[src/rtl/pipelined_add_sub_flags.sv]
// Pipelined adder/subtractor with ALU status flags. The carry chain is cut into
// CHUNK-bit slices, one slice per stage, so wide datapaths close timing.
module pipelined_add_sub_flags #(
  parameter int L     = 16,
  parameter int CHUNK = 4
) (
  input  logic         Clk,
  input  logic         Reset,
  input  logic         InValid,
  output logic         InReady,
  input  logic [L-1:0] X,
  input  logic [L-1:0] Y,
  input  logic         Sub,
  output logic         OutValid,
  input  logic         OutReady,
  output logic [L-1:0] S,
  output logic         Overflow,
  output logic         Carry,
  output logic         Zero,
  output logic         Negative
);
  localparam int STAGES = L / CHUNK;

  // Handshake: a transfer happens on any edge where valid and ready are both
  // high. The whole pipe advances together when the output slot is free or
  // being drained; InReady never looks at InValid.
  logic adv;
  logic ovf_q;

  assign adv     = ~OutValid | OutReady;
  assign InReady = adv;

  for (genvar k = 0; k < STAGES; k++) begin : g_stage
    localparam int R = L - k * CHUNK;  // operand bits not yet added
    localparam int W = (k + 1) * CHUNK;  // result bits finished after this stage

    logic           vin;
    logic           cin;
    logic           zin;
    logic [R-1:0]   xin;
    logic [R-1:0]   ybin;
    logic [W-1:0]   sout;
    logic [CHUNK:0] sum;

    logic           vld_q;
    logic           c_q;
    logic           z_q;
    logic [W-1:0]   s_q;

    assign sum = {1'b0, xin[CHUNK-1:0]} + {1'b0, ybin[CHUNK-1:0]} + {{CHUNK{1'b0}}, cin};

    if (k == 0) begin : g_head
      assign vin  = InValid;
      assign xin  = X;
      assign ybin = Sub ? ~Y : Y;
      assign cin  = Sub;
      assign zin  = 1'b1;
      assign sout = sum[CHUNK-1:0];
    end else begin : g_body
      assign vin  = g_stage[k-1].vld_q;
      assign xin  = g_stage[k-1].g_fwd.x_q;
      assign ybin = g_stage[k-1].g_fwd.yb_q;
      assign cin  = g_stage[k-1].c_q;
      assign zin  = g_stage[k-1].z_q;
      assign sout = {sum[CHUNK-1:0], g_stage[k-1].s_q};
    end

    always_ff @(posedge Clk) begin
      if (Reset) begin
        vld_q <= 1'b0;
        c_q   <= 1'b0;
        z_q   <= 1'b0;
        s_q   <= '0;
      end else if (adv) begin
        vld_q <= vin;
        c_q   <= sum[CHUNK];
        z_q   <= zin & (sum[CHUNK-1:0] == '0);
        s_q   <= sout;
      end
    end

    if (k < STAGES - 1) begin : g_fwd
      logic [R-CHUNK-1:0] x_q;
      logic [R-CHUNK-1:0] yb_q;

      always_ff @(posedge Clk) begin
        if (Reset) begin
          x_q  <= '0;
          yb_q <= '0;
        end else if (adv) begin
          x_q  <= xin[R-1:CHUNK];
          yb_q <= ybin[R-1:CHUNK];
        end
      end
    end else begin : g_last
      // Carry into the MSB is recovered as a ^ b ^ sum at that bit.
      always_ff @(posedge Clk) begin
        if (Reset) begin
          ovf_q <= 1'b0;
        end else if (adv) begin
          ovf_q <= xin[CHUNK-1] ^ ybin[CHUNK-1] ^ sum[CHUNK-1] ^ sum[CHUNK];
        end
      end
    end
  end

  assign OutValid = g_stage[STAGES-1].vld_q;
  assign S        = g_stage[STAGES-1].s_q;
  assign Carry    = g_stage[STAGES-1].c_q;
  assign Zero     = g_stage[STAGES-1].z_q;
  assign Negative = g_stage[STAGES-1].s_q[L-1];
  assign Overflow = ovf_q;

endmodule
[config.mk]
export PLATFORM = ihp-sg13g2
export DESIGN_NAME = pipelined_add_sub_flags
export DESIGN_NICKNAME = d
export VERILOG_FILES = /design/src/rtl/pipelined_add_sub_flags.sv
export SDC_FILE = /design/constraint.sdc
export NUM_CORES = 1
export LEC_CHECK = 0
export BUFFER_PORTS_ARGS = -buffer_cell sg13g2_buf_2
export CORE_ASPECT_RATIO = 0.5
export CORE_MARGIN = 25
export CORE_UTILIZATION = 59
export DETAILED_ROUTE_END_ITERATION = 16
export GPL_TIMING_DRIVEN = 0
export MAX_ROUTING_LAYER = Metal4
export PLACE_DENSITY = 0.82
export SLEW_MARGIN = 20
export SYNTH_ARGS = -nofsm -noshare
export SYNTH_HDL_FRONTEND = slang
export SYNTH_SLANG_ARGS = --single-unit
[constraint.sdc]
create_clock -name Clk -period 1.58 [get_ports Clk]
set_clock_uncertainty 0.1 [all_clocks]
set_input_delay 0.316 -clock Clk [delete_from_list [all_inputs] [get_ports Clk]]
set_output_delay 0.316 -clock Clk [all_outputs]
set_load 0.02 [all_outputs]
==> results of run 1 <==
registers in the layout, summed over array words and instances (netlist names), 3 cells and up:
register / cells
g_stage.g_fwd.x_q: 24
g_stage.g_fwd.yb_q: 24
g_stage.s_q: 24
S: 16
g_stage.c_q: 3
g_stage.vld_q: 3
g_stage.z_q: 3
per-stage QoR:
step / util (%) / setup WS (ps) / setup TNS (ps) / hold WS, ps
finish: 76.0 / 88.6 / 0 / 91.4
global route: 76.0 / 3.71 / 0 / 65.4
CTS: 75.9 / 10.7 / 0 / 81.0
detailed placement: 70.3 / -317 / -3790 / 183
global placement: 68.6 / -39.0 / -39.0 / 172
floorplan: - / 279 / 0 / 166
how the worst min path moves through the flow:
stage,start,to,slack (ps),cells after the start
4_1_cts,X[13],g_stage[0].g_fwd.x_q[9]$_SDFFE_PP0P_,80,3
3_5_place_dp,g_stage[1].z_q$_SDFFE_PP0P_,g_stage[1].z_q$_SDFFE_PP0P_,180,2
6_report,X[14],g_stage[0].g_fwd.x_q[10]$_SDFFE_PP0P_,90,3
5_1_grt,X[13],g_stage[0].g_fwd.x_q[9]$_SDFFE_PP0P_,70,3
2_1_floorplan,g_stage[2].z_q$_SDFFE_PP0P_,g_stage[2].z_q$_SDFFE_PP0P_,170,2
3_3_place_gp,Zero$_SDFFE_PP0P_,Zero$_SDFFE_PP0P_,170,2
placed cells by master, fill, tap and decap left out, drive strengths merged:
| cell type | count |
|---|---|
| a21o | 7 |
| a21oi | 89 |
| a221oi | 6 |
| a22oi | 3 |
| and2 | 5 |
| and4 | 2 |
| buf | 147 |
| dfrbpq | 101 |
| inv | 20 |
| mux2 | 1 |
| nand2 | 167 |
| nand2b | 12 |
| nand3 | 11 |
| nor2 | 42 |
| nor2b | 5 |
| nor3 | 15 |
| nor4 | 6 |
| o21ai | 21 |
| or2 | 7 |
| or3 | 5 |
| or4 | 2 |
| tiehi | 101 |
| xnor2 | 20 |
| xor2 | 19 |
Yosys cell counts:
cell / n / area [µm²]
or2_1: 7 / 63.5
buf_1: 31 / 225
a21oi_2: 3 / 43.5
or4_1: 2 / 29.0
nand3_1: 11 / 99.8
inv_1: 9 / 49.0
buf_4: 2 / 29.0
tiehi: 1 / 7.26
and2_1: 5 / 45.4
a21o_1: 7 / 88.9
xnor2_1: 20 / 290
nand2b_1: 11 / 99.8
nand2_1: 167 / 1210
nor2b_1: 5 / 45.4
buf_8: 4 / 94.3
nor4_2: 1 / 21.8
and4_1: 2 / 29.0
mux2_1: 1 / 18.1
a22oi_1: 3 / 32.5
xor2_1: 19 / 276
a221oi_1: 6 / 87.1
o21ai_1: 21 / 191
nor2_1: 42 / 305
nor3_1: 15 / 136
buf_2: 5 / 45.4
or3_1: 5 / 63.5
a21oi_1: 86 / 780
nand2b_2: 1 / 14.5
dfrbpq_1: 101 / 4950
nor4_1: 5 / 54.4
where the power goes:
part | total, µW | internal [µW] | switching [µW]
Sequential | 3690 | 3630 | 61.7
Combinational | 434 | 181 | 253
Clock | 2290 | 1540 | 752
what timing repair did:
action / in CTS / in global routing
hold buffers: 0 / 0
gates resized for setup: 11 / 11
endpoints found under the setup margin: 2 / 57
setup buffers: 1 / 0
tightest hold or removal path, stage by stage:
cell and delay (ps):
buf_2 60, nand2_1 30, a21oi_1 50
logic make-up after synthesis:
| kind of cell | share of synthesized area, % |
|---|---|
| flip-flops | 52.5 |
| XOR/XNOR | 6.01 |
| other | 0.0770 |
| AO/OA/AOI/OAI | 13.0 |
| buffers and inverters | 4.70 |
| multiplexers | 0.193 |
| AND/OR/NAND/NOR | 23.5 |
metal layers:
layer	global-route usage [%]	vias to the layer above
Metal1	-	2374
Metal2	19.7	2026
Metal3	13.5	117
Metal4	0	0
Metal5	-	-
layout make-up:
cell class / instances / area (µm²)
Buffer: 41 / 394
Fill cell: 670 / 3710
Timing Repair Buffer: 89 / 806
Multi-Input combinational cell: 445 / 4030
Tie cell: 101 / 733
Inverter: 9 / 50.8
Clock inverter: 11 / 59.9
Sequential cell: 101 / 4950
Clock buffer: 17 / 749
==> out/results.ini, run 1 <==
[status]
outcome = finished, violations left
violations = max-fanout violations

[setup_path]
worstReg2RegEnd = S[4]$_SDFFE_PP0P_
cp_cell_sequence = nor2b_2 > buf_2 > inv_2 > buf_8 > buf_4 > buf_8 > buf_8
crit_required_ps = 1160
cp.arrival_ps = 1080
path_class = reg2out
cpLargestDelayFamily = buffers and inverters
path_buf_inv = 6
cp.depth = 7
critPathMaxFanout = 8
cp_slowest_cell = dfrbpq_1
critPathLaunch = OutValid$_SDFFE_PP0P_
cp_common_cell = buf_8
cp-start-kind = flip-flop
rr_worst_depth = 9
critPathCapture = InReady
r2r_slack_ps = 110
max_stage_delay_ps = 180
cp-end-kind = output pin
reg2reg_from = OutValid$_SDFFE_PP0P_

[synthesis]
synth_warnings = 1
synth_cell_types = 30
ys_seq_area_share_pct = 52.5
avgSynthCellArea_um2 = 15.8
synth-seq-cells = 101
syn_area_um2 = 9420
synthCells = 598

[drt]
wl_metal4_um = 571
wl_metal3_mm = 8.59
drtPass1Iterations = 5
drcViolationCount = 0
top_layer = Metal4
drtIter0Drc = 300
ant_nets = 0
finalWirelength_mm = 19.3
vias_per_cell = 5.55
wire_per_inst_um = 23.7
vias = 4517
wl_metal2_mm = 10.1

[cts]
numCtsBuffers = 17
clk_latency_ps = 300
cts_sinks = 101
htreeDepth = 4
cts_tree = built
clkTransAtPathRegs_ps = 30
cts_root_buf = buf_8
clockBufferDepth = 2

[grt]
grt.total_usage_pct = 11.3
grt_pass1_vias = 4613
grt_start_max_net_pins = 17
grt_remaining_overflow = 0
antenna_found_initial = 0
grt_pass1_wl_mm = 29.8

[final_layout]
syn_to_final_growth_pct = 24.9
diodes = 0
final_layout_size_suffix_gt1_share_pct = 12.3
fin_nets = 842
final_cell_area_um2 = 11800
stdcell_count = 814

[timing]
slew_viol_final = 0
hold_violations = 0
worst_slew_margin_rel_pct = 89.4
rsz0062_at_grt = no
setup_viol = 0
max_freq_ghz = 0.671
fanout_violations = 1
period_needed_ps = 1490
max_slew.worst_pin.slew_ps = 266
finalCritPeriodShare_pct = 94.4

[floorplanning]
die_area_um2 = 31900
core_region_area_um2 = 15500
fp.dieW_um = 229
rows = 23
initial_core_util_pct = 60.9
num_tap_cells = 0
die_h_um = 139
io_pins = 59

[place]
gp_congestion = 0.592
post-place-cells = 786
io_buffer_count = 52
dp_hpwl_mm = 15.2
place_area_um2 = 10900

[power]
power_uw = 6410
powerDensity_nw_per_um2 = 545
vdd_drop_max_uv = 11900
p_leak_uw = 0.307

[hold_path]
min_path_type = in2reg

[job]
drv_cap = 0

Note: power is estimated with default switching activity, not from simulation.
==> run 2: changes to the inputs <==
--- a/config.mk
+++ b/config.mk
@@ -8,11 +8,10 @@
 export BUFFER_PORTS_ARGS = -buffer_cell sg13g2_buf_2
 export CORE_ASPECT_RATIO = 0.5
 export CORE_MARGIN = 25
-export CORE_UTILIZATION = 59
+export CORE_UTILIZATION = 35
 export DETAILED_ROUTE_END_ITERATION = 16
 export GPL_TIMING_DRIVEN = 0
 export MAX_ROUTING_LAYER = Metal4
-export PLACE_DENSITY = 0.82
 export SLEW_MARGIN = 20
 export SYNTH_ARGS = -nofsm -noshare
 export SYNTH_HDL_FRONTEND = slang
==> run 2 against run 1 <==
  * The run still ends with max-fanout violations unresolved
  * Clock-buffer cell count unchanged
  * Final area shrank 0.20%
  * Combinational power fell by 2%
  * Cell count decreased by 0.12%
  * Flip-flop and latch count stayed put
  * Sequential share of layout area grew 0.084 points
  * Non-clock buffer count decreased by 1
  * Sequential power about the same
  * Fmax down 0.42%
  * Via count down 4.1%
  * Highest routed layer unchanged
==> out/results.ini, run 2 (synthesis gave the netlist of run 1 again) <==
[final_layout]
stdcell_count = 813  ; -0.12%
layout_common_cells = 167 x nand2_1, 101 x dfrbpq_1, 101 x tiehi
multi_input_area_um2 = 4030  ; unchanged
register_area_um2 = 4950  ; unchanged
fill_cells = 1585  ; +140%
fin_nets = 841  ; -0.12%
syn_to_final_growth_pct = 24.6
final_cell_area_um2 = 11700  ; -0.20%
diodes = 0  ; unchanged
utilization_pct = 44.8  ; -31 points
final_layout_size_suffix_gt1_share_pct = 11.9  ; -0.35 points
final_common_cell = nand2_1
reg_top3 = g_stage.g_fwd.x_q: 24 flops, g_stage.g_fwd.yb_q: 24 flops, g_stage.s_q: 24 flops

[setup_path]
path_class = reg2out
cp-start-kind = flip-flop
worstReg2RegEnd = g_stage[2].g_fwd.x_q[1]$_SDFFE_PP0P_
cp.arrival_ps = 1080  ; about the same
rr_worst_depth = 8  ; -1
crit_required_ps = 1160  ; about the same
cp-end-kind = output pin
r2r_slack_ps = 130  ; +20 ps
critPathLaunch = OutValid$_SDFFE_PP0P_
critPathMaxFanout = 8  ; unchanged
reg2reg_from = OutValid$_SDFFE_PP0P_

[grt]
grt_remaining_overflow = 0  ; unchanged
grt_pass1_vias = 4717  ; +2.3%
grt_pass1_wl_mm = 29.8  ; about the same
antenna_found_initial = 0  ; unchanged
grt_start_max_net_pins = 17  ; unchanged
grt.total_usage_pct = 7.52  ; -3.7 points

[drt]
finalWirelength_mm = 19.0  ; -1.6%
drtPass1Iterations = 4  ; -1
drcViolationCount = 0  ; unchanged
drtIter0Drc = 178  ; -41%
wl_metal4_um = 151  ; -74%
wl_metal3_mm = 8.67  ; +0.92%
ant_nets = 0  ; unchanged
wl_metal2_mm = 10.1  ; +0.37%
vias = 4333  ; -4.1%
vias_per_cell = 5.33  ; -4.0%
wire_per_inst_um = 23.3  ; -1.5%

[floorplanning]
die_h_um = 166  ; +19%
io_pins = 59  ; unchanged
rows = 30  ; +30%
initial_core_util_pct = 35.9  ; -25 points
num_tap_cells = 0  ; unchanged
core_region_area_um2 = 26200  ; +69%
die_area_um2 = 46800  ; +47%
fp.dieW_um = 282  ; +23%

[cts]
htreeDepth = 4  ; unchanged
cts_root_buf = buf_8
hold_buffers = 0  ; unchanged
clkTransAtPathRegs_ps = 30  ; about the same
cts_tree = built
cts_sinks = 101  ; unchanged
numCtsBuffers = 17  ; unchanged
clk_latency_ps = 300  ; about the same
clockBufferDepth = 2  ; unchanged

[timing]
setup_viol = 0  ; unchanged
fanout_violations = 1  ; unchanged
layout_setup_ws_ps = 82.3  ; -6.32 ps
finalCritPeriodShare_pct = 94.8  ; +0.40 points
rsz0062_at_grt = no
hold_violations = 0  ; unchanged
slew_viol_final = 0  ; unchanged
max_freq_ghz = 0.668  ; -0.42%
period_needed_ps = 1500  ; +6.32 ps
final.setup.tns_ps = 0  ; unchanged
worst_slew_margin_rel_pct = 89.9  ; +0.54 points
max_slew.worst_pin.slew_ps = 252  ; -13.5 ps

[power]
p_leak_uw = 0.965  ; +210%
vdd_drop_max_uv = 24000  ; +100%
powerDensity_nw_per_um2 = 547  ; +0.40%

[status]
outcome = finished, violations left
violations = max-fanout violations

[hold_path]
holdCritStartpoint = X[10]
min_path_type = in2reg
min_path_cells = 3  ; unchanged
hold_end = g_stage[0].g_fwd.x_q[6]$_SDFFE_PP0P_

[place]
gp_congestion = 0.578  ; -2.4%
detailedPlace.worstSlack_ps = -326  ; -9.23 ps
place_area_um2 = 10900  ; unchanged
dp_hpwl_mm = 15.1  ; -0.61%
post-place-cells = 786  ; unchanged
io_buffer_count = 52  ; unchanged

[job]
drv_cap = 0  ; unchanged

[run 2: cell count changes in the layout (fill, tap and decap cells not counted)]
| cell | change |
|---|---|
| inv_4 | +1 |
| inv_2 | -1 |
| buf_2 | -2 |
| buf_1 | +2 |
| buf_8 | -1 |
[run 2: routing by layer]
| layer | part of all wire (%) | vias to the layer above | track usage (%) |
|---|---|---|---|
| Metal5 | 0 | - | - |
| Metal2 | 53 | 1906 | 12.7 |
| Metal4 | 0.80 | 0 | 0 |
| Metal1 | - | 2381 | - |
| Metal3 | 46 | 46 | 9.41 |
[run 2: worst max path at each step]
stage | endpoint | slack [ps] | cells after the start
2_1_floorplan | g_stage[0].c_q$_SDFFE_PP0P_ | 280 | 7
3_3_place_gp | InReady | -90 | 7
3_5_place_dp | InReady | -330 | 9
4_1_cts | g_stage[2].s_q[3]$_SDFFE_PP0P_ | 3 | 9
5_1_grt | InReady | 8 | 6
6_report | InReady | 80 | 6
[run 2: timing repair]
action,4_1_cts,5_1_grt
cloned,0,0
setup buffers,1,0
gates resized for setup,12,8
setup endpoints to repair,4,54
[run 2: layout make-up]
class	count	area share [%]
tie cells	101	6.24
plain buffers	40	3.23
flip-flops and latches	101	42.1
inverters	9	0.463
repair buffers	89	6.75
clock inverters	11	0.510
multi-input cells	445	34.3
clock buffers	17	6.38
[run 2: report_power, final]
part	internal [µW]	total (µW)	switching (µW)
registers	3630	3690	62.7
clock network	1540	2310	771
logic	180	425	245
total	5350	6430	1080
[run 2: stage by stage]
step	hold slack [ps]	power, µW
2_1_floorplan	166	3990
5_1_grt	47.2	6630
4_1_cts	67.2	6460
3_3_place_gp	177	4120
3_5_place_dp	181	4140
6_report	87.8	6430
[run 2: critical path: stages (launching register included)]
cell and delay [ps]:
dfrbpq_1 180, nor2b_2 170, inv_4 70, buf_8 90, buf_2 90, buf_8 100
buf_4 90
==> run 3: changes to the inputs <==
--- a/config.mk
+++ b/config.mk
@@ -7,7 +7,6 @@
 export LEC_CHECK = 0
 export BUFFER_PORTS_ARGS = -buffer_cell sg13g2_buf_2
 export CORE_ASPECT_RATIO = 0.5
-export CORE_MARGIN = 25
 export CORE_UTILIZATION = 35
 export DETAILED_ROUTE_END_ITERATION = 16
 export GPL_TIMING_DRIVEN = 0
==> run 3 against run 2 <==
  * The flow still finishes with violations (max-fanout violations)
  * Register-to-register slack barely moved
  * Setup slack got worse by 1.8 ps
  * Sequential share of layout area fell by 0.052 points
  * Clock-buffer cell count is the same
  * Critical path depth did not move
  * Die area down 14%
  * Power down 0.20%
  * Highest routed layer unchanged
==> out/results.ini, run 3 (synthesis gave the netlist of run 1 again) <==
[setup_path]
worstReg2RegEnd = g_stage[1].z_q$_SDFFE_PP0P_
max_stage_delay_ps = 180  ; about the same
critPathLaunch = OutValid$_SDFFE_PP0P_
crit_required_ps = 1160  ; about the same
rr_worst_depth = 8  ; unchanged
cp-start-kind = flip-flop
cp.depth = 6  ; unchanged
critPathMaxFanout = 8  ; unchanged
critPathCapture = InReady
path_buf_inv = 5  ; unchanged
cp.arrival_ps = 1080  ; about the same
reg2reg_from = OutValid$_SDFFE_PP0P_
cp_cell_sequence = nor2b_2 > inv_2 > buf_8 > buf_2 > buf_8 > buf_8
path_class = reg2out
cp_common_cell = buf_8
cpLargestDelayFamily = buffers and inverters
cp_slowest_cell = dfrbpq_1
cp-end-kind = output pin
r2r_slack_ps = 140  ; about the same

[final_layout]
fin_nets = 841  ; unchanged
final_common_cell = nand2_1
utilization_pct = 44.8  ; +0.055 points
final_layout_size_suffix_gt1_share_pct = 12.2  ; +0.25 points
fill_cells = 1590  ; +0.32%
reg_top3 = g_stage.g_fwd.x_q: 24 flops, g_stage.g_fwd.yb_q: 24 flops, g_stage.s_q: 24 flops
syn_to_final_growth_pct = 24.8
diodes = 0  ; unchanged
layout_common_cells = 167 x nand2_1, 101 x dfrbpq_1, 101 x tiehi

[grt]
grt_pass1_wl_mm = 29.4  ; -1.4%
grt_start_max_net_pins = 17  ; unchanged
grt_pass1_vias = 4684  ; -0.70%
grt.total_usage_pct = 8.87  ; +1.4 points
grt_remaining_overflow = 0  ; unchanged
antenna_found_initial = 0  ; unchanged

[drt]
vias = 4300  ; -0.76%
drtIter0Drc = 187  ; +5.1%
wire_per_inst_um = 22.8  ; -2.2%
finalWirelength_mm = 18.6  ; -2.2%
ant_nets = 0  ; unchanged
vias_per_cell = 5.29  ; -0.76%
drtPass1Iterations = 4  ; unchanged
drcViolationCount = 0  ; unchanged

[cts]
htreeDepth = 4  ; unchanged
cts_tree = built
cts_root_buf = buf_8
clockBufferDepth = 2  ; unchanged
numCtsBuffers = 17  ; unchanged
cts_sinks = 101  ; unchanged
hold_buffers = 0  ; unchanged
clkTransAtPathRegs_ps = 30  ; about the same
clk_latency_ps = 300  ; about the same

[power]
p_leak_uw = 0.962  ; -0.35%
vdd_drop_max_uv = 9100  ; -62%
powerDensity_nw_per_um2 = 545  ; -0.32%

[timing]
slew_viol_final = 0  ; unchanged
period_needed_ps = 1500  ; +1.77 ps
hold_violations = 0  ; unchanged
max_slew.worst_pin.slew_ps = 245  ; -7.50 ps
max_freq_ghz = 0.667  ; -0.12%
worst_slew_margin_rel_pct = 90.2  ; +0.30 points
setup_viol = 0  ; unchanged
holdWs_ps = 92.6  ; +4.85 ps
rsz0062_at_grt = yes
finalCritPeriodShare_pct = 94.9  ; +0.11 points
fanout_violations = 1  ; unchanged

[floorplanning]
num_tap_cells = 0  ; unchanged
core_region_area_um2 = 26200  ; unchanged
rows = 30  ; unchanged
die_area_um2 = 40300  ; -14%
initial_core_util_pct = 35.9  ; unchanged
io_pins = 59  ; unchanged
fp.dieW_um = 267  ; -5.3%
die_h_um = 151  ; -9.0%

[status]
outcome = finished, violations left
violations = max-fanout violations

[place]
io_buffer_count = 52  ; unchanged
gp_congestion = 0.582  ; +0.57%
dp_hpwl_mm = 15.0  ; -0.73%

[hold_path]
min_path_type = in2reg

[job]
drv_cap = 0  ; unchanged

-- run 3: cell types whose count changed in the layout (fill, tap and decap cells not counted) --
cell	before	now
buf_1	56	54
buf_2	64	65
buf_8	7	8
inv_2	0	1
inv_4	1	0
-- run 3: where the power goes --
part | total, µW | switching, µW | internal [µW]
combinational | 422 | 242 | 180
clock | 2300 | 761 | 1540
sequential | 3690 | 62.8 | 3630
-- run 3: routing by layer --
layer / routed length [µm] / GRT usage, % / vias to the layer above
Metal1: - / - / 2383
Metal2: 9880 / 15.5 / 1880
Metal3: 8490 / 10.6 / 37
Metal4: 192 / 0 / 0
Metal5: 0 / - / -
-- run 3: cell type report --
| type | instances | area [µm²] | share of cell area (%) |
|---|---|---|---|
| Buffer | 40 | 379 | 3.22 |
| Clock buffer | 17 | 749 | 6.37 |
| Clock inverter | 11 | 59.9 | 0.509 |
| Inverter | 9 | 50.8 | 0.432 |
| Multi-Input combinational cell | 445 | 4030 | 34.3 |
| Sequential cell | 101 | 4950 | 42.1 |
| Tie cell | 101 | 733 | 6.23 |
| Timing Repair Buffer | 89 | 811 | 6.90 |
-- run 3: how the worst min path moves through the flow --
stage                                       start                                    end  slack (ps)  depth (start not counted)
floorplan             g_stage[2].z_q$_SDFFE_PP0P_            g_stage[2].z_q$_SDFFE_PP0P_         170                          2
global placement    g_stage[2].vld_q$_SDFFE_PP0P_                  OutValid$_SDFFE_PP0P_         180                          2
detailed placement  g_stage[2].vld_q$_SDFFE_PP0P_                  OutValid$_SDFFE_PP0P_         180                          2
CTS                                         X[13]   g_stage[0].g_fwd.x_q[9]$_SDFFE_PP0P_          80                          3
global route                                 X[6]   g_stage[0].g_fwd.x_q[2]$_SDFFE_PP0P_          80                          3
finish                                      X[14]  g_stage[0].g_fwd.x_q[10]$_SDFFE_PP0P_          90                          3
-- run 3: timing repair --
item,in CTS,in global routing
endpoints found under the setup margin,2,62
pin swaps,0,0
resized for setup,14,8
setup buffers,1,0
-- run 3: worst min-delay path, cell delays in order --
cell	delay, ps
buf_2	60
nand2_1	30
a21oi_1	50
-- run 3: stage by stage --
step	TNS [ps]	total power [µW]	instance area (µm²)	std cells	worst slack, ps
2_1_floorplan	0	3990	10100	698	279
3_3_place_gp	-71.8	4120	10600	750	-71.8
3_5_place_dp	-6180	4140	10900	786	-296
4_1_cts	-24.2	6460	11800	814	-24.2
5_1_grt	-3.63	6620	11800	813	-3.63
6_report	0	6410	11800	813	80.5
